The PDK used here is IHP SG13G2 with a modified .lib file: the timing, capacitance and power values were changed, while the .lef, .gds and wire RC files are unchanged. All results below are for the modified .lib, and differ from what the original PDK gives.

<file path="src/rtl/lr_pkg.sv">
// Shared constants and FSM encoding for the 9x9 line-buffer window and the
// inner-product stages that consume its window.
package lr_pkg;

  localparam int PIX_W     = 7;
  localparam int WIN       = 9;
  localparam int WIN_ELEMS = WIN * WIN;
  localparam int WINDOW_W  = WIN_ELEMS * PIX_W;
  localparam int LINES     = WIN - 1;

  typedef enum logic [1:0] {
    ST_IDLE   = 2'd0,
    ST_FILL   = 2'd1,
    ST_ACTIVE = 2'd2,
    ST_DONE   = 2'd3
  } state_e;

  // Bit offset of window element (row, col); row 0 is the oldest line.
  function automatic int elem_lsb(input int row, input int col);
    return (row * WIN + col) * PIX_W;
  endfunction

endpackage

</file>
<file path="src/rtl/linebuffer_window9_line_delay.sv">
// One image line of delay: a ring buffer that advances only on accepted
// pixels, so dout_o is the pixel accepted exactly DEPTH accepts earlier.
module line_delay #(
  parameter int DEPTH = 28,
  parameter int WIDTH = 7
) (
  input  logic             clk,
  input  logic             rst_n,
  input  logic             en_i,
  input  logic [WIDTH-1:0] din_i,
  output logic [WIDTH-1:0] dout_o
);

  localparam int AW = $clog2(DEPTH);

  logic [WIDTH-1:0] mem_q [DEPTH];
  logic [AW-1:0]    ptr_q;

  // Read-before-write at the same slot gives the full-line delay.
  assign dout_o = mem_q[ptr_q];

  always_ff @(posedge clk) begin
    if (en_i) begin
      mem_q[ptr_q] <= din_i;
    end
  end

  always_ff @(posedge clk or negedge rst_n) begin
    if (!rst_n) begin
      ptr_q <= '0;
    end else if (en_i) begin
      if (ptr_q == AW'(DEPTH - 1)) begin
        ptr_q <= '0;
      end else begin
        ptr_q <= ptr_q + AW'(1);
      end
    end
  end

endmodule

</file>
<file path="src/rtl/linebuffer_window9.sv">
// Raster-order 9x9 sliding window over a 7-bit image using eight line delays;
// emits one registered window per pixel at x>=8, y>=8.
module linebuffer_window9
  import lr_pkg::*;
#(
  parameter int IMG_WIDTH  = 28,
  parameter int IMG_HEIGHT = 28
) (
  input  logic                clk,
  input  logic                rst_n,
  input  logic                pix_valid,
  input  logic [PIX_W-1:0]    pix_in,
  input  logic                sof,
  output logic                win_valid,
  output logic [WINDOW_W-1:0] window,
  output logic [9:0]          win_x,
  output logic [9:0]          win_y,
  output logic                frame_done,
  output logic [1:0]          dbg_state
);

  // Handshake: pix_valid alone qualifies pix_in/sof (no ready, never stalls);
  // win_valid is a one-cycle qualifier for window/win_x/win_y, sampled then.
  state_e              state_q;
  logic [9:0]          x_q, y_q;
  logic [WINDOW_W-1:0] window_q, window_d;
  logic                win_valid_q, frame_done_q;
  logic [9:0]          win_x_q, win_y_q;

  logic                sof_acc, accept, row_end;
  logic [9:0]          cur_x, cur_y, nxt_x, nxt_y;
  logic [PIX_W-1:0]    line_in  [LINES];
  logic [PIX_W-1:0]    line_out [LINES];
  logic [PIX_W-1:0]    col_in   [WIN];

  assign line_in[0] = pix_in;

  for (genvar i = 1; i < LINES; i++) begin : g_chain
    assign line_in[i] = line_out[i-1];
  end

  for (genvar i = 0; i < LINES; i++) begin : g_line
    line_delay #(
      .DEPTH (IMG_WIDTH),
      .WIDTH (PIX_W)
    ) u_line (
      .clk    (clk),
      .rst_n  (rst_n),
      .en_i   (accept),
      .din_i  (line_in[i]),
      .dout_o (line_out[i])
    );
  end

  always_comb begin
    sof_acc = pix_valid && sof;
    accept  = sof_acc || (pix_valid && (state_q == ST_FILL || state_q == ST_ACTIVE));
    cur_x   = sof_acc ? 10'd0 : x_q;
    cur_y   = sof_acc ? 10'd0 : y_q;
    row_end = (cur_x == 10'(IMG_WIDTH - 1));
    nxt_x   = row_end ? 10'd0 : cur_x + 10'd1;
    nxt_y   = row_end ? cur_y + 10'd1 : cur_y;
  end

  // Row 0 (oldest) comes from the deepest line; row 8 is the live pixel.
  always_comb begin
    col_in[WIN-1] = pix_in;
    for (int r = 0; r < WIN - 1; r++) begin
      col_in[r] = line_out[WIN-2-r];
    end
    window_d = window_q;
    for (int r = 0; r < WIN; r++) begin
      for (int c = 0; c < WIN; c++) begin
        if (c < WIN - 1) begin
          window_d[elem_lsb(r, c) +: PIX_W] = window_q[elem_lsb(r, c + 1) +: PIX_W];
        end else begin
          window_d[elem_lsb(r, c) +: PIX_W] = col_in[r];
        end
      end
    end
  end

  always_ff @(posedge clk or negedge rst_n) begin
    if (!rst_n) begin
      state_q      <= ST_IDLE;
      x_q          <= '0;
      y_q          <= '0;
      window_q     <= '0;
      win_valid_q  <= 1'b0;
      frame_done_q <= 1'b0;
      win_x_q      <= '0;
      win_y_q      <= '0;
    end else begin
      win_valid_q  <= 1'b0;
      frame_done_q <= 1'b0;
      if (accept) begin
        x_q         <= nxt_x;
        y_q         <= nxt_y;
        window_q    <= window_d;
        win_x_q     <= cur_x;
        win_y_q     <= cur_y;
        win_valid_q <= (cur_x >= 10'd8) && (cur_y >= 10'd8);
        if (sof_acc) begin
          state_q <= ST_FILL;
        end else if (state_q == ST_FILL && row_end && cur_y == 10'd7) begin
          state_q <= ST_ACTIVE;
        end else if (state_q == ST_ACTIVE && row_end && cur_y == 10'(IMG_HEIGHT - 1)) begin
          state_q      <= ST_DONE;
          frame_done_q <= 1'b1;
        end
      end
    end
  end

  assign win_valid  = win_valid_q;
  assign window     = window_q;
  assign win_x      = win_x_q;
  assign win_y      = win_y_q;
  assign frame_done = frame_done_q;
  assign dbg_state  = state_q;

endmodule

</file>
<file path="config.mk">
export PLATFORM = ihp-sg13g2
export DESIGN_NAME = linebuffer_window9
export DESIGN_NICKNAME = d
export VERILOG_FILES = /design/src/rtl/lr_pkg.sv /design/src/rtl/linebuffer_window9_line_delay.sv /design/src/rtl/linebuffer_window9.sv
export SDC_FILE = /design/constraint.sdc
export NUM_CORES = 2
export LEC_CHECK = 0
export BUFFER_PORTS_ARGS = -buffer_cell sg13g2_buf_1
export CORE_ASPECT_RATIO = 2
export CORE_MARGIN = 20
export CORE_UTILIZATION = 60
export CTS_CLUSTER_SIZE = 6
export DETAILED_ROUTE_END_ITERATION = 8
export LIB_FILES = /design/modified/sg13g2_stdcell_typ_1p20V_25C.lib
export PLACE_DENSITY = 0.88
export REMOVE_ABC_BUFFERS = 1
export SKIP_LAST_GASP = 1
export SLEW_MARGIN = 25
export SYNTH_ARGS = -nofsm -noshare
export SYNTH_HDL_FRONTEND = slang
export SYNTH_SLANG_ARGS = --single-unit
</file>
<file path="constraint.sdc">
create_clock -name clk -period 6.5 [get_ports clk]
set_clock_uncertainty 0.2 [all_clocks]
set_input_delay 0.65 -clock clk [delete_from_list [all_inputs] [get_ports clk]]
set_output_delay 0.65 -clock clk [all_outputs]
set_load 0.05 [all_outputs]
</file>
<file path="ihp-sg13g2_excerpts/config.mk">
# Excerpt of ihp-sg13g2/config.mk
# The design's config.mk overrides what is set with ?=.
export DONT_USE_CELLS += \
sg13g2_lgcp_1 \
sg13g2_sighold \
sg13g2_slgcp_1 \
sg13g2_dfrbp_2
export MIN_ROUTING_LAYER    ?= Metal2
export MAX_ROUTING_LAYER    ?= Metal5
</file>
<file path="ihp-sg13g2_excerpts/tech.lef">
# Excerpt of ihp-sg13g2/lef/sg13g2_tech.lef
LAYER Metal2
  TYPE ROUTING ;
  DIRECTION VERTICAL ;
  PITCH 0.48 ;
  WIDTH 0.20 ;
END Metal2
LAYER Metal3
  TYPE ROUTING ;
  DIRECTION HORIZONTAL ;
  PITCH 0.42 ;
  WIDTH 0.20 ;
END Metal3
LAYER Metal4
  TYPE ROUTING ;
  DIRECTION VERTICAL ;
  PITCH 0.48 ;
  WIDTH 0.20 ;
END Metal4
LAYER Metal5
  TYPE ROUTING ;
  DIRECTION HORIZONTAL ;
  PITCH 0.42 ;
  WIDTH 0.20 ;
END Metal5
# Excerpt of ihp-sg13g2/lef/sg13g2_stdcell.lef
SITE CoreSite
  CLASS CORE ;
  SIZE 0.48 BY 3.78 ;
END CoreSite
</file>
<file path="ihp-sg13g2_excerpts/setRC.tcl">
# Excerpt of ihp-sg13g2/setRC.tcl
# kohm/um and pF/um, for estimates until the routed wires are extracted.
set_layer_rc -layer Metal2 -resistance 2.53519E-03 -capacitance 1.69121E-04
set_layer_rc -layer Metal3 -resistance 1.54329E-03 -capacitance 1.82832E-04
set_layer_rc -layer Metal4 -resistance 6.31424E-04 -capacitance 1.66454E-04
set_layer_rc -layer Metal5 -resistance 6.84051E-04 -capacitance 8.57431E-05
set_wire_rc -signal -resistance 2.07259E-03 -capacitance 1.73072E-04
set_wire_rc -clock -resistance 2.48603E-03 -capacitance 1.44812E-04
</file>
<file path="ihp-sg13g2_excerpts/modified/cells.lib">
/* modified .lib (not the original values) */
/* Excerpt of the modified library that the flow read. Cells: for some kinds of gate, the type with
   the most total area after synthesis. It also covers part of the worst setup path after layout.
   Delay tables are given for some arcs of that path, cut to the rows and columns near its slews and
   loads. Of an arc's conditions, only those that set its delay on the path are kept. Further tables
   are examples, with their first few index points only. Other cells, attributes and tables are
   omitted. */
/* /design/modified/sg13g2_stdcell_typ_1p20V_25C.lib (modified) */
library (sg13g2_stdcell_typ_1p20V_25C) {
  delay_model : table_lookup;
  capacitive_load_unit (1,pf);
  leakage_power_unit : "1pW";
  time_unit : "1ns";
  voltage_unit : "1V";
  nom_voltage : 1.2;
  power_lut_template (POWER_7x7ds1) {
    variable_1 : input_transition_time;
    variable_2 : total_output_net_capacitance;
  }
  lu_table_template (TIMING_DELAY_7x7ds1) {
    variable_1 : input_net_transition;
    variable_2 : total_output_net_capacitance;
  }
  power_lut_template (passive_POWER_7x1ds1) {
    variable_1 : input_transition_time;
  }
  cell (sg13g2_a21oi_1) {
    area : 9.072;
    cell_leakage_power : 105.319;
    pin (Y) {
      direction : "output";
      function : "!((A1*A2)+B1)";
    }
    pin (A1) {
      direction : "input";
      capacitance : 0.00253169;
      rise_capacitance : 0.00250817;
      fall_capacitance : 0.00255521;
    }
    pin (A2) {
      direction : "input";
      capacitance : 0.00256157;
      rise_capacitance : 0.00260049;
      fall_capacitance : 0.00252265;
    }
    pin (B1) {
      direction : "input";
      capacitance : 0.00241776;
      rise_capacitance : 0.00247699;
      fall_capacitance : 0.00235854;
    }
  }
  cell (sg13g2_a22oi_1) {
    area : 10.8486;
    pin (Y) {
      direction : "output";
      function : "!((A1*A2)+(B1*B2))";
      timing () {
        related_pin : "B2";
        timing_sense : negative_unate;
        timing_type : combinational;
        when : "(A1 * !A2)";
        cell_rise (TIMING_DELAY_7x7ds1) {
          index_1 ("0.0186, 0.0966, 0.174, 0.3294");
          index_2 ("0.001, 0.0234");
          values ( \
            "0.0718489, 0.266499", \
            "0.112776, 0.31848", \
            "0.138768, 0.368042", \
            "0.173885, 0.456079" \
          );
        }
      }
    }
    pin (A1) {
      direction : "input";
      capacitance : 0.00260703;
      rise_capacitance : 0.00258768;
      fall_capacitance : 0.00262639;
    }
    pin (A2) {
      direction : "input";
      capacitance : 0.00260038;
      rise_capacitance : 0.00264353;
      fall_capacitance : 0.00255724;
    }
    pin (B1) {
      direction : "input";
      capacitance : 0.00255181;
      rise_capacitance : 0.00266704;
      fall_capacitance : 0.00243659;
    }
    pin (B2) {
      direction : "input";
      capacitance : 0.00253293;
      rise_capacitance : 0.00258618;
      fall_capacitance : 0.00247968;
    }
  }
  cell (sg13g2_and2_1) {
    area : 9.072;
    cell_leakage_power : 163.756;
    pin (X) {
      direction : "output";
      function : "(A*B)";
      timing () {
        related_pin : "A";
        timing_sense : positive_unate;
        timing_type : combinational;
        cell_rise (TIMING_DELAY_7x7ds1) {
          index_1 ("0.0186, 0.0966");
          index_2 ("0.001, 0.0234, 0.039");
          values ( \
            "0.115358, 0.235043, 0.311086", \
            "0.171368, 0.292746, 0.368657" \
          );
        }
      }
    }
    pin (A) {
      direction : "input";
      capacitance : 0.00322905;
      rise_capacitance : 0.00323135;
      fall_capacitance : 0.00322674;
    }
    pin (B) {
      direction : "input";
      capacitance : 0.00322087;
      rise_capacitance : 0.00328866;
      fall_capacitance : 0.00315308;
    }
  }
  cell (sg13g2_buf_1) {
    area : 7.2576;
    pin (X) {
      direction : "output";
      function : "A";
      timing () {
        related_pin : "A";
        timing_sense : positive_unate;
        timing_type : combinational;
        cell_rise (TIMING_DELAY_7x7ds1) {
          index_1 ("0.0966, 0.174, 0.3294, 0.6408, 1.263");
          index_2 ("0.039, 0.0648, 0.108, 0.18");
          values ( \
            "0.214091, 0.293806, 0.427377, 0.649545", \
            "0.237921, 0.31777, 0.451162, 0.673667", \
            "0.273266, 0.352755, 0.48599, 0.70828", \
            "0.32425, 0.403637, 0.536378, 0.758525", \
            "0.397605, 0.476359, 0.609279, 0.830272" \
          );
        }
      }
    }
    pin (A) {
      direction : "input";
      capacitance : 0.00258026;
      rise_capacitance : 0.00261371;
      fall_capacitance : 0.00254682;
    }
  }
  cell (sg13g2_buf_2) {
    area : 9.072;
    cell_leakage_power : 201.515;
    pin (X) {
      direction : "output";
      function : "A";
    }
    pin (A) {
      direction : "input";
      capacitance : 0.00298596;
      rise_capacitance : 0.00303582;
      fall_capacitance : 0.00293609;
    }
  }
  cell (sg13g2_dfrbpq_1) {
    area : 48.9888;
    cell_leakage_power : 510.516;
    pin (Q) {
      direction : "output";
      function : "IQ";
      timing () {
        related_pin : "CLK";
        timing_sense : non_unate;
        timing_type : rising_edge;
        cell_rise (TIMING_DELAY_7x7ds1) {
          index_1 ("0.0186, 0.0966");
          index_2 ("0.0648, 0.108");
          values ( \
            "0.447867, 0.606858", \
            "0.498279, 0.657375" \
          );
        }
      }
    }
    pin (CLK) {
      direction : "input";
      capacitance : 0.00243732;
      rise_capacitance : 0.00261303;
      fall_capacitance : 0.00223232;
      internal_power () {
        rise_power (passive_POWER_7x1ds1) {
          index_1 ("0.0186, 0.0966");
          values ( \
            "0.0079537, 0.00767556" \
          );
        }
      }
    }
    pin (D) {
      direction : "input";
      capacitance : 0.00124927;
      rise_capacitance : 0.00124039;
      fall_capacitance : 0.00125815;
    }
    pin (RESET_B) {
      direction : "input";
      capacitance : 0.00447626;
      rise_capacitance : 0.004485;
      fall_capacitance : 0.00446897;
    }
    ff (IQ,IQN) {
      clear : "RESET_B'";
      clocked_on : "CLK";
      next_state : "D";
    }
  }
  cell (sg13g2_inv_1) {
    area : 5.4432;
    cell_leakage_power : 72.4537;
    pin (Y) {
      direction : "output";
      function : "!(A)";
      timing () {
        related_pin : "A";
        timing_sense : negative_unate;
        timing_type : combinational;
        cell_rise (TIMING_DELAY_7x7ds1) {
          index_1 ("0.0186, 0.0966");
          index_2 ("0.001, 0.0234, 0.039");
          values ( \
            "0.0353713, 0.146023, 0.220396", \
            "0.0685134, 0.219092, 0.296428" \
          );
        }
      }
    }
    pin (A) {
      direction : "input";
      capacitance : 0.00329757;
      rise_capacitance : 0.00335708;
      fall_capacitance : 0.00323807;
    }
  }
  cell (sg13g2_mux2_1) {
    area : 18.144;
    cell_leakage_power : 251.266;
    pin (X) {
      direction : "output";
      function : "(!S*A0)+(S*A1)";
      internal_power () {
        related_pin : "S";
        rise_power (POWER_7x7ds1) {
          index_1 ("0.0186, 0.0966");
          index_2 ("0.001, 0.0234, 0.039");
          values ( \
            "0.00544606, 0.00567442, 0.00569092", \
            "0.00539126, 0.00560804, 0.00564308" \
          );
        }
      }
    }
    pin (A0) {
      direction : "input";
      capacitance : 0.00305861;
      rise_capacitance : 0.00310531;
      fall_capacitance : 0.00301189;
    }
    pin (A1) {
      direction : "input";
      capacitance : 0.00317307;
      rise_capacitance : 0.00321959;
      fall_capacitance : 0.00312655;
    }
    pin (S) {
      direction : "input";
      capacitance : 0.00555534;
      rise_capacitance : 0.00560625;
      fall_capacitance : 0.00550443;
    }
  }
  cell (sg13g2_mux4_1) {
    area : 38.1024;
    pin (X) {
      direction : "output";
      function : "(A0*(!S0*!S1))+(A1*(S0*!S1))+(A2*(!S0*S1))+(A3*(S0*S1))";
      timing () {
        related_pin : "S0";
        timing_sense : negative_unate;
        timing_type : combinational;
        when : "(A2 * !A3 * S1)";
        cell_fall (TIMING_DELAY_7x7ds1) {
          index_1 ("0.3294, 0.6408, 1.263");
          index_2 ("0.0234, 0.039");
          values ( \
            "0.430204, 0.475501", \
            "0.493804, 0.53895", \
            "0.586321, 0.631867" \
          );
        }
      }
    }
    pin (A0) {
      direction : "input";
      capacitance : 0.00306064;
      rise_capacitance : 0.00310847;
      fall_capacitance : 0.00301281;
    }
    pin (A1) {
      direction : "input";
      capacitance : 0.00303571;
      rise_capacitance : 0.00308061;
      fall_capacitance : 0.00299083;
    }
    pin (A2) {
      direction : "input";
      capacitance : 0.00305916;
      rise_capacitance : 0.00310508;
      fall_capacitance : 0.00301323;
    }
    pin (A3) {
      direction : "input";
      capacitance : 0.00312709;
      rise_capacitance : 0.00317173;
      fall_capacitance : 0.00308244;
    }
    pin (S0) {
      direction : "input";
      capacitance : 0.00907366;
      rise_capacitance : 0.0108137;
      fall_capacitance : 0.00733359;
    }
    pin (S1) {
      direction : "input";
      capacitance : 0.00551985;
      rise_capacitance : 0.00558063;
      fall_capacitance : 0.00545908;
    }
  }
  cell (sg13g2_nand2_1) {
    area : 7.2576;
    cell_leakage_power : 84.4954;
    pin (Y) {
      direction : "output";
      function : "!(A*B)";
    }
    pin (A) {
      direction : "input";
      capacitance : 0.00259734;
      rise_capacitance : 0.00263488;
      fall_capacitance : 0.0025598;
    }
    pin (B) {
      direction : "input";
      capacitance : 0.00268031;
      rise_capacitance : 0.00278643;
      fall_capacitance : 0.00257418;
    }
  }
  cell (sg13g2_nand3_1) {
    area : 9.072;
    pin (Y) {
      direction : "output";
      function : "!(A*B*C)";
      timing () {
        related_pin : "C";
        timing_sense : negative_unate;
        timing_type : combinational;
        cell_fall (TIMING_DELAY_7x7ds1) {
          index_1 ("0.0966, 0.174, 0.3294");
          index_2 ("0.001, 0.0234");
          values ( \
            "0.135944, 0.366971", \
            "0.163818, 0.4103", \
            "0.202128, 0.484504" \
          );
        }
      }
    }
    pin (A) {
      direction : "input";
      capacitance : 0.00259179;
      rise_capacitance : 0.00262417;
      fall_capacitance : 0.00255942;
    }
    pin (B) {
      direction : "input";
      capacitance : 0.00270854;
      rise_capacitance : 0.00280342;
      fall_capacitance : 0.00261366;
    }
    pin (C) {
      direction : "input";
      capacitance : 0.00268125;
      rise_capacitance : 0.00279023;
      fall_capacitance : 0.00257228;
    }
  }
  cell (sg13g2_nor2_1) {
    area : 7.2576;
    cell_leakage_power : 122.727;
    pin (Y) {
      direction : "output";
      function : "!(A+B)";
      timing () {
        related_pin : "A";
        timing_sense : negative_unate;
        timing_type : combinational;
        cell_rise (TIMING_DELAY_7x7ds1) {
          index_1 ("0.0186, 0.0966, 0.174");
          index_2 ("0.001, 0.0234, 0.039");
          values ( \
            "0.0553712, 0.22825, 0.346759", \
            "0.086606, 0.269333, 0.38824", \
            "0.103578, 0.305179, 0.425602" \
          );
        }
      }
    }
    pin (A) {
      direction : "input";
      capacitance : 0.00319271;
      rise_capacitance : 0.00316279;
      fall_capacitance : 0.00322264;
    }
    pin (B) {
      direction : "input";
      capacitance : 0.00306501;
      rise_capacitance : 0.00314241;
      fall_capacitance : 0.00298761;
    }
  }
  cell (sg13g2_o21ai_1) {
    area : 9.072;
    cell_leakage_power : 238.083;
    pin (Y) {
      direction : "output";
      function : "!((A1+A2)*B1)";
      timing () {
        related_pin : "A1";
        timing_sense : negative_unate;
        timing_type : combinational;
        cell_fall (TIMING_DELAY_7x7ds1) {
          index_1 ("0.174, 0.3294");
          index_2 ("0.001, 0.0234, 0.039");
          values ( \
            "0.153705, 0.35277, 0.468631", \
            "0.190614, 0.435279, 0.564216" \
          );
        }
      }
      internal_power () {
        related_pin : "B1";
        rise_power (POWER_7x7ds1) {
          index_1 ("0.0186, 0.0966");
          index_2 ("0.001, 0.0234, 0.039");
          values ( \
            "0.00136365, 0.00177718, 0.00177104", \
            "0.00124016, 0.00158713, 0.0016185" \
          );
        }
      }
    }
    pin (A1) {
      direction : "input";
      capacitance : 0.00407958;
      rise_capacitance : 0.00419166;
      fall_capacitance : 0.00396749;
    }
    pin (A2) {
      direction : "input";
      capacitance : 0.00404213;
      rise_capacitance : 0.00426832;
      fall_capacitance : 0.00381593;
    }
    pin (B1) {
      direction : "input";
      capacitance : 0.00388365;
      rise_capacitance : 0.00399254;
      fall_capacitance : 0.00377476;
    }
  }
  cell (sg13g2_or2_1) {
    area : 9.072;
    cell_leakage_power : 135.576;
    pin (X) {
      direction : "output";
      function : "(A+B)";
      timing () {
        related_pin : "A";
        timing_sense : positive_unate;
        timing_type : combinational;
        cell_rise (TIMING_DELAY_7x7ds1) {
          index_1 ("0.0186, 0.0966");
          index_2 ("0.001, 0.0234");
          values ( \
            "0.0755314, 0.163937", \
            "0.125331, 0.214438" \
          );
        }
      }
    }
    pin (A) {
      direction : "input";
      capacitance : 0.00293781;
      rise_capacitance : 0.00292657;
      fall_capacitance : 0.00294905;
    }
    pin (B) {
      direction : "input";
      capacitance : 0.00273357;
      rise_capacitance : 0.00279526;
      fall_capacitance : 0.00267187;
    }
  }
  cell (sg13g2_tiehi) {
    area : 7.2576;
    cell_leakage_power : 59.8081;
    pin (L_HI) {
      direction : "output";
      function : "1";
    }
  }
  cell (sg13g2_xnor2_1) {
    area : 14.5152;
    cell_leakage_power : 383.691;
    pin (Y) {
      direction : "output";
      function : "!(A^B)";
      timing () {
        related_pin : "A";
        timing_sense : non_unate;
        timing_type : combinational;
        cell_rise (TIMING_DELAY_7x7ds1) {
          index_1 ("0.0186, 0.0966");
          index_2 ("0.001, 0.0234, 0.039");
          values ( \
            "0.070171, 0.240475, 0.356488", \
            "0.1057, 0.281972, 0.398454" \
          );
        }
      }
    }
    pin (A) {
      direction : "input";
      capacitance : 0.00500339;
      rise_capacitance : 0.00503293;
      fall_capacitance : 0.00497385;
    }
    pin (B) {
      direction : "input";
      capacitance : 0.0045286;
      rise_capacitance : 0.00454755;
      fall_capacitance : 0.00450964;
    }
  }
}
</file>
(results with the modified .lib)
=== Word-level counts from Yosys, hierarchy flattened ===
Memories as Yosys holds them, arrays and structs flattened. A register that Yosys moved wholly into a read port is not among the register bits.
Cells that the tools add are included.

* Flip-flop bits (word level): 651
* Memory bits (writable): 1568
* Logic and storage cells: 83
* Input port bits: 11
* Memories kept: 8

* Reduce and logical (&&, ||, !) cells: 12
* Multiplexer cells: 22
* $add $sub $neg: 10
* Order comparisons: 2
* Equal/unequal tests: 13

{| class="wikitable"
|+ Memory list
! name !! words !! bits a word !! read ports !! clocked after Yosys merged registers in !! wr ports !! line !! RTL
|-
| g_line[0].u_line.mem_q || 28 || 7 || 1 || 0 || 1 || linebuffer_window9_line_delay.sv:16 || <nowiki>logic [WIDTH-1:0] mem_q [DEPTH];</nowiki>
|-
| g_line[1].u_line.mem_q || 28 || 7 || 1 || 0 || 1 || linebuffer_window9_line_delay.sv:16 ||
|-
| g_line[2].u_line.mem_q || 28 || 7 || 1 || 0 || 1 || linebuffer_window9_line_delay.sv:16 ||
|-
| g_line[3].u_line.mem_q || 28 || 7 || 1 || 0 || 1 || linebuffer_window9_line_delay.sv:16 ||
|-
| g_line[4].u_line.mem_q || 28 || 7 || 1 || 0 || 1 || linebuffer_window9_line_delay.sv:16 ||
|-
| g_line[5].u_line.mem_q || 28 || 7 || 1 || 0 || 1 || linebuffer_window9_line_delay.sv:16 ||
|-
| 2 more memories || - || - || - || - || - || - ||
|}

{| class="wikitable"
|+ Operators by type and width
! kind !! number
|-
| $add A5 B1 Y5 const B || 8
|-
| $eq A5 B5 Y1 const B || 8
|-
| $mux W10 || 4
|-
| $mux W5 || 8
|-
| $add A10 B1 Y10 const B || 2
|-
| $eq A10 B5 Y1 const B || 2
|-
| $ge A10 B4 Y1 const B || 2
|-
| $eq A10 B3 Y1 const B || 1
|-
| $logic_and A1 B1 Y1 || 7
|-
| $mux W1 || 7
|-
| $mux W2 || 3
|-
| $reduce_bool A3 Y1 || 1
|-
| $eq A2 B1 Y1 const B || 1
|-
| $eq A2 B2 Y1 const B || 1
|-
| $logic_or A1 B1 Y1 || 2
|-
| $reduce_and A2 Y1 || 1
|-
| $logic_not A1 Y1 || 1
|}

=== Logic depth before layout (Yosys ltp) ===
* Depth after elaboration: 9
* Mapped depth: 12
* Depth with buffers taken out: 6

=== Hierarchy ===
From an unflattened synthesis, not the netlist that was laid out.

* Cells, all modules: 6660
* Area total of the unflattened synthesis: 181450.7 um^2

{| class="wikitable"
|+ By module, submodules not included
! module !! instances !! area each (um^2) !! seq. area each (um^2) !! cells an instance
|-
| line_delay at g_line[1].u_line ... || 7 || 17310.5 || 9846.7 || 648
|-
| linebuffer_window9 || 1 || 42850.4 || 29932.2 || 1455
|-
| line_delay at g_line[0].u_line || 1 || 17426.7 || 9846.7 || 669
|}

=== Worst setup path before layout ===
Ideal clock, no wire load.

* Path kind: input port to flip-flop
* From: input pix_valid
* To: register y_q[6]
* Library setup time: 180 ps
* Path buffers: 4
* Stages: 10
* Arrival: 2062 ps
* Data required time: 6120 ps
* Setup slack: 4057 ps
* Cell sequence: buf_4 -> nand2_2 -> buf_8 -> nand2_1 -> nor3_2 -> buf_8 -> and4_1 -> buf_8 -> a21o_1 -> nand3_1

* Cells in the longest elaborated chain, start to end: 4
* Elaborated cells on any way between the ends: 8

{| class="wikitable"
|+ Ends and longest elaborated chain
! what !! line !! RTL
|-
| start: declaration || linebuffer_window9.sv:11 || <nowiki>input logic pix_valid,</nowiki>
|-
| $logic_and A1 B1 Y1 || linebuffer_window9.sv:56 || <nowiki>sof_acc = pix_valid && sof;</nowiki>
|-
| $mux W10, on equally long branches || linebuffer_window9.sv:59, linebuffer_window9.sv:58 ||
|-
| $add A10 B1 Y10 / $eq A10 B5 Y1 (equally long branches) || linebuffer_window9.sv:62, linebuffer_window9.sv:60 ||
|-
| $mux W10 || linebuffer_window9.sv:62 || <nowiki>nxt_y = row_end ? cur_y + 10'd1 : cur_y;</nowiki>
|-
| end signal: assignment || linebuffer_window9.sv:98 || <nowiki>y_q <= nxt_y;</nowiki>
|-
| end: declaration || linebuffer_window9.sv:25 || <nowiki>logic [9:0] x_q, y_q;</nowiki>
|}

Parallel ways exist; a longest one is shown, timed or not.
A chain may end at the register's enable or synchronous reset.

=== Worst setup path after layout ===
* From: register g_line[0].u_line.ptr_q[0]
* To: memory g_line[1].u_line.mem_q[18][3]

* Cells in the longest elaborated chain, start to end: 1

{| class="wikitable"
|+ Ends and longest elaborated chain
! what !! line !! RTL
|-
| start: declaration || linebuffer_window9_line_delay.sv:17 || <nowiki>logic [AW-1:0] ptr_q;</nowiki>
|-
| start signal: assignment || linebuffer_window9_line_delay.sv:35 || <nowiki>ptr_q <= ptr_q + AW'(1);</nowiki>
|-
| $mem_v2 Z28 W7 || - ||
|-
| end: declaration || linebuffer_window9_line_delay.sv:16 ||
|}

Every way passes these cells.

=== Cells and area after synthesis, for the excerpt's cell types ===
{| class="wikitable"
|+ Instances and area
! cell type !! number !! area of all instances (um^2)
|-
| dfrbpq_1 || 2219 || 108706.1
|-
| mux2_1 || 772 || 14007.2
|-
| mux4_1 || 358 || 13640.7
|-
| o21ai_1 || 927 || 8409.7
|-
| nand2_1 || 990 || 7185.0
|-
| a21oi_1 || 728 || 6604.4
|-
| nor2_1 || 733 || 5319.8
|-
| buf_2 || 412 || 3737.7
|-
| buf_1 || 202 || 1466.0
|-
| a22oi_1 || 102 || 1106.6
|-
| nand3_1 || 68 || 616.9
|-
| and2_1 || 58 || 526.2
|-
| inv_1 || 46 || 250.4
|-
| xnor2_1 || 12 || 174.2
|-
| or2_1 || 11 || 99.8
|-
| tiehi || 1 || 7.3
|-
| other types (23) || 734 || 10028.2
|-
| all cells || 8373 || 181886.1
|}

=== Cell delays on the worst setup path of the routed design ===
Loads are pin plus wire capacitance. Wire resistance can move a delay away from a plain table lookup.

* Path kind: flip-flop to flip-flop
* Launch clock arrival: 0.5051 ns

{| class="wikitable"
|+ Arc by arc
! cell type !! arc !! edge in and out !! wire delay to the input (ns) !! input slew (ns) !! load capacitance (pF) !! cell delay (ns)
|-
| dfrbpq_1 || CLK->Q || rise->rise || 0.0000 || 0.0256 || 0.0822 || 0.5149
|-
| buf_1 || A->X || rise->rise || 0.0009 || 0.4456 || 0.0695 || 0.3835
|-
| buf_1 || A->X || rise->rise || 0.0038 || 0.3194 || 0.0851 || 0.4121
|-
| mux4_1 || S0->X || rise->fall || 0.0007 || 0.3878 || 0.0258 || 0.4486
|-
| a22oi_1 || B2->Y || fall->rise || 0.0011 || 0.1257 || 0.0038 || 0.1493
|-
| nand3_1 || C->Y || rise->fall || 0.0000 || 0.1573 || 0.0073 || 0.2262
|-
| a221oi_1 || C1->Y || fall->rise || 0.0001 || 0.1510 || 0.0311 || 0.4979
|-
| buf_1 || A->X || rise->rise || 0.0005 || 0.6436 || 0.0713 || 0.4218
|-
| buf_1 || A->X || rise->rise || 0.0002 || 0.3277 || 0.0655 || 0.3537
|-
| buf_1 || A->X || rise->rise || 0.0021 || 0.3009 || 0.0498 || 0.2998
|-
| o21ai_1 || A1->Y || rise->fall || 0.0008 || 0.2313 || 0.0088 || 0.2419
|}

* Arrival: 4.4652 ns
* Data required time: 6.5885 ns
* Setup slack: 2.1233 ns

(results with the modified .lib)
==> flow_summary_export.csv <==
group,metric,value,unit
worst_hold_path,hp-class,"flip-flop to flip-flop",
clocking,clock-sinks,2219,
sta,relSlewSlack,50.71,%
sta,fmax,0.2285,GHz
yosys,yosys-top-cells-area,"dfrbpq_1 60%, mux2_1 7.7%, mux4_1 7.5%",
sta,worst_pin_slew,1236,ps
sta,drv_fanout,1,
clocking,cts_tree,"built",
global_routing,grt_use_total,13.93,%
yosys,ys_seq_area_share,59.77,%
final_layout,mostFrequentLayoutCell,"dfrbpq_1",
routing,drt_iter0_markers,6596,
setup_path,cp_common_cell,"buf_1",
setup_path,critPathRequiredTime,6590,ps
clocking,h-tree-depth,6,
setup_path,worstPathCellList,"buf_1 -> buf_1 -> mux4_1 -> a22oi_1 -> nand3_1 -> a221oi_1 -> buf_1 -> buf_1 -> buf_1 -> o21ai_1",
clocking,postCtsSetupBuffers,0,
final_layout,areaGrowthSynthToFinish,17.76,%
place,port_buffers,601,
sta,rsz0062_at_grt,"no",
yosys,syn_inst,8373,
final_layout,layout.area.seq,108700,sq um
outcome,violations,"fanout limit",
final_layout,fin_cells,10970,
setup_path,arrival,4470,ps
sta,fin_tns_setup,0,ps
final_layout,fillers,11120,
final_layout,fin_area,214200,sq um
yosys,netlist.area_leader.share,59.77,%
place,place_area,193400,sq um
routing,via_count,75950,
yosys,ys_warn_count,2,
floorplanning,core_area,301300,sq um
final_layout,final_nets,10970,
pwr,power.leakage,7730,nW
pwr,max-vdd-ir-drop,0.01236,V
floorplanning,ios,602,
floorplanning,row_count,205,
yosys,synth_flop_cell,"dfrbpq_1",
sta,hold_viol,0,
routing,final_antenna_net_count,0,
yosys,syn-mean-instance-area,21.72,sq um
final_layout,drive_above_1_share,5.398,%
setup_path,slowest_stage,"dfrbpq_1",
floorplanning,fp.dieArea,351500,sq um
routing,wire_per_inst,35.71,um
final_layout,final_cell_mix,"2219 x dfrbpq_1, 1568 x tiehi, 1486 x buf_1",
place,place_congestion,0.6173,
setup_path,path_buf_inv,5,
floorplanning,chipHeight,818.7,um
yosys,synth-seq-cells,2219,
final_layout,multi_input_area,62140,sq um
routing,firstDrtPassIters,5,
setup_path,critPathTopFamily,"buffers and inverters",
place,place_hpwl,279400,um
outcome,run_status,"finished with violations",
routing,via_per_inst,6.924,
floorplanning,n_tap_cell,0,
floorplanning,start_util,60.37,%
yosys,synth_cell_types,39,
yosys,synth_top_cell_by_area,"dfrbpq_1",
global_routing,grt_pass1_wl,583200,um
floorplanning,die_width,429.3,um
setup_path,crit_path_start_kind,"flip-flop",
clocking,cts-root-buf,"buf_16",
clocking,cts_resized,0,
global_routing,grt_max_degree,9,
final_layout,fin_util,71.09,%
setup_path,cp-end-kind,"flip-flop",
global_routing,antenna_found_initial,1,
setup_path,path_class,"flip-flop to flip-flop",
routing,wl,391800,um
place,placed_cells,10510,
global_routing,grt_pass1_vias,72430,
clocking,ctsHoldBuffers,0,
clocking,worstSkewPairLatency,510,ps
pwr,p_per_area,218.8,nW/um^2
routing,drc_errors,0,
sta,final-setup-viol-count,0,
job,cap_violations,0,
yosys,syn-cell-area,181900,sq um
global_routing,overflow,0,
clocking,cts_buffer_depth,4,
sta,final-max-slew-violation-count,0,
clocking,clkSlewWorstSetupHoldPaths,30,ps
setup_path,critPathMaxStageDelay,510,ps
setup_path,cp_max_fo,8,
clocking,cts_made_buffers,443,
sta,fin_crit,4377,ps
sta,fin_crit_sh,67.33,%
[metal layers]
layer | routed length [um] | track usage (%) | vias to the layer above
Metal1 | - | - | 34800
Metal5 | 116 | 0 | -
Metal2 | 212300 | 39.09 | 36460
Metal4 | 42920 | 2.421 | 34
Metal3 | 136400 | 16.60 | 4662
[worst reg2reg max path, stage delays in order, from the launching register on]
cell and delay, ps:
dfrbpq_1 510, buf_1 380, buf_1 420, mux4_1 450, a22oi_1 150, nand3_1 230
a221oi_1 500, buf_1 420, buf_1 350, buf_1 300, o21ai_1 240
[logic make-up (layout without fill, tap and decap cells)]
| logic type | Yosys count | in the layout | share of synthesized area, % |
|---|---|---|---|
| AND/OR/NAND/NOR | 2237 | 2237 | 9.734 |
| other | 1 | 1570 | 0.003990 |
| XOR/XNOR | 12 | 12 | 0.09576 |
| AO/OA/AOI/OAI | 1792 | 1792 | 9.131 |
| buffers and inverters | 982 | 2010 | 6.068 |
| flip-flops | 2219 | 2219 | 59.77 |
| multiplexers | 1130 | 1130 | 15.20 |
[cell type report]
class	count	share of cell area (%)
timing repair buffer	1494	5.072
antenna	2	0.005083
tie	1568	5.313
inverter	58	0.1643
multi-input combinational	5171	29.01
sequential	2219	50.75
clock buffer	458	9.681
[worst paths after layout]
path / cells after the start / endpoint / startpoint / slack [ps]
hold / removal: 1 / g_line[0].u_line.mem_q[15][1]$_DFFE_PP_ / g_line[0].u_line.mem_q[15][1]$_DFFE_PP_ / 210
hold reg to reg: 1 / g_line[0].u_line.mem_q[15][1]$_DFFE_PP_ / g_line[0].u_line.mem_q[15][1]$_DFFE_PP_ / 210
setup / recovery: 10 / g_line[1].u_line.mem_q[18][3]$_DFFE_PP_ / g_line[0].u_line.ptr_q[0]$_DFFE_PN0P_ / 2120
min in group asynchronous: 1 / window[335]$_DFFE_PN0P_ / rst_n / 560
setup reg to reg: 10 / g_line[1].u_line.mem_q[18][3]$_DFFE_PP_ / g_line[0].u_line.ptr_q[0]$_DFFE_PN0P_ / 2120
max in group asynchronous: 7 / window[238]$_DFFE_PN0P_ / rst_n / 3890
[Yosys cell counts, types with 102 or more instances]
master	number
o21ai_1	927
a21oi_1	728
buf_4	209
nand2_1	990
mux4_1	358
a22oi_1	102
dfrbpq_1	2219
buf_2	412
nor2_1	733
buf_1	202
mux2_1	772
nand2b_1	130
[where the power goes]
part	internal [mW]	total [mW]	switching, mW
Clock	5.90	10.5	4.63
Combinational	3.87	14.8	11.0
Sequential	18.8	21.5	2.66
[metrics by stage]
step,hold WS (ps),setup slack [ps],power (mW)
after CTS,43.18,2198,46.67
after global routing,35.55,1934,48.85
after floorplan,166.3,-14130,31.12
final,205.7,2123,46.87
after global placement,186.8,2030,34.91
after detailed placement,197.1,2030,35.71
[flip-flops by register name (all words and copies together), names as in the netlist]
signal / count
y_q: 10
g_line.u_line.mem_q: 1568
win_x: 10
x_q: 10
win_valid: 1
window: 567
frame_done: 1
dbg_state: 2
g_line.u_line.ptr_q: 40
win_y: 10
No activity file was read; power rests on OpenSTA's default activity.
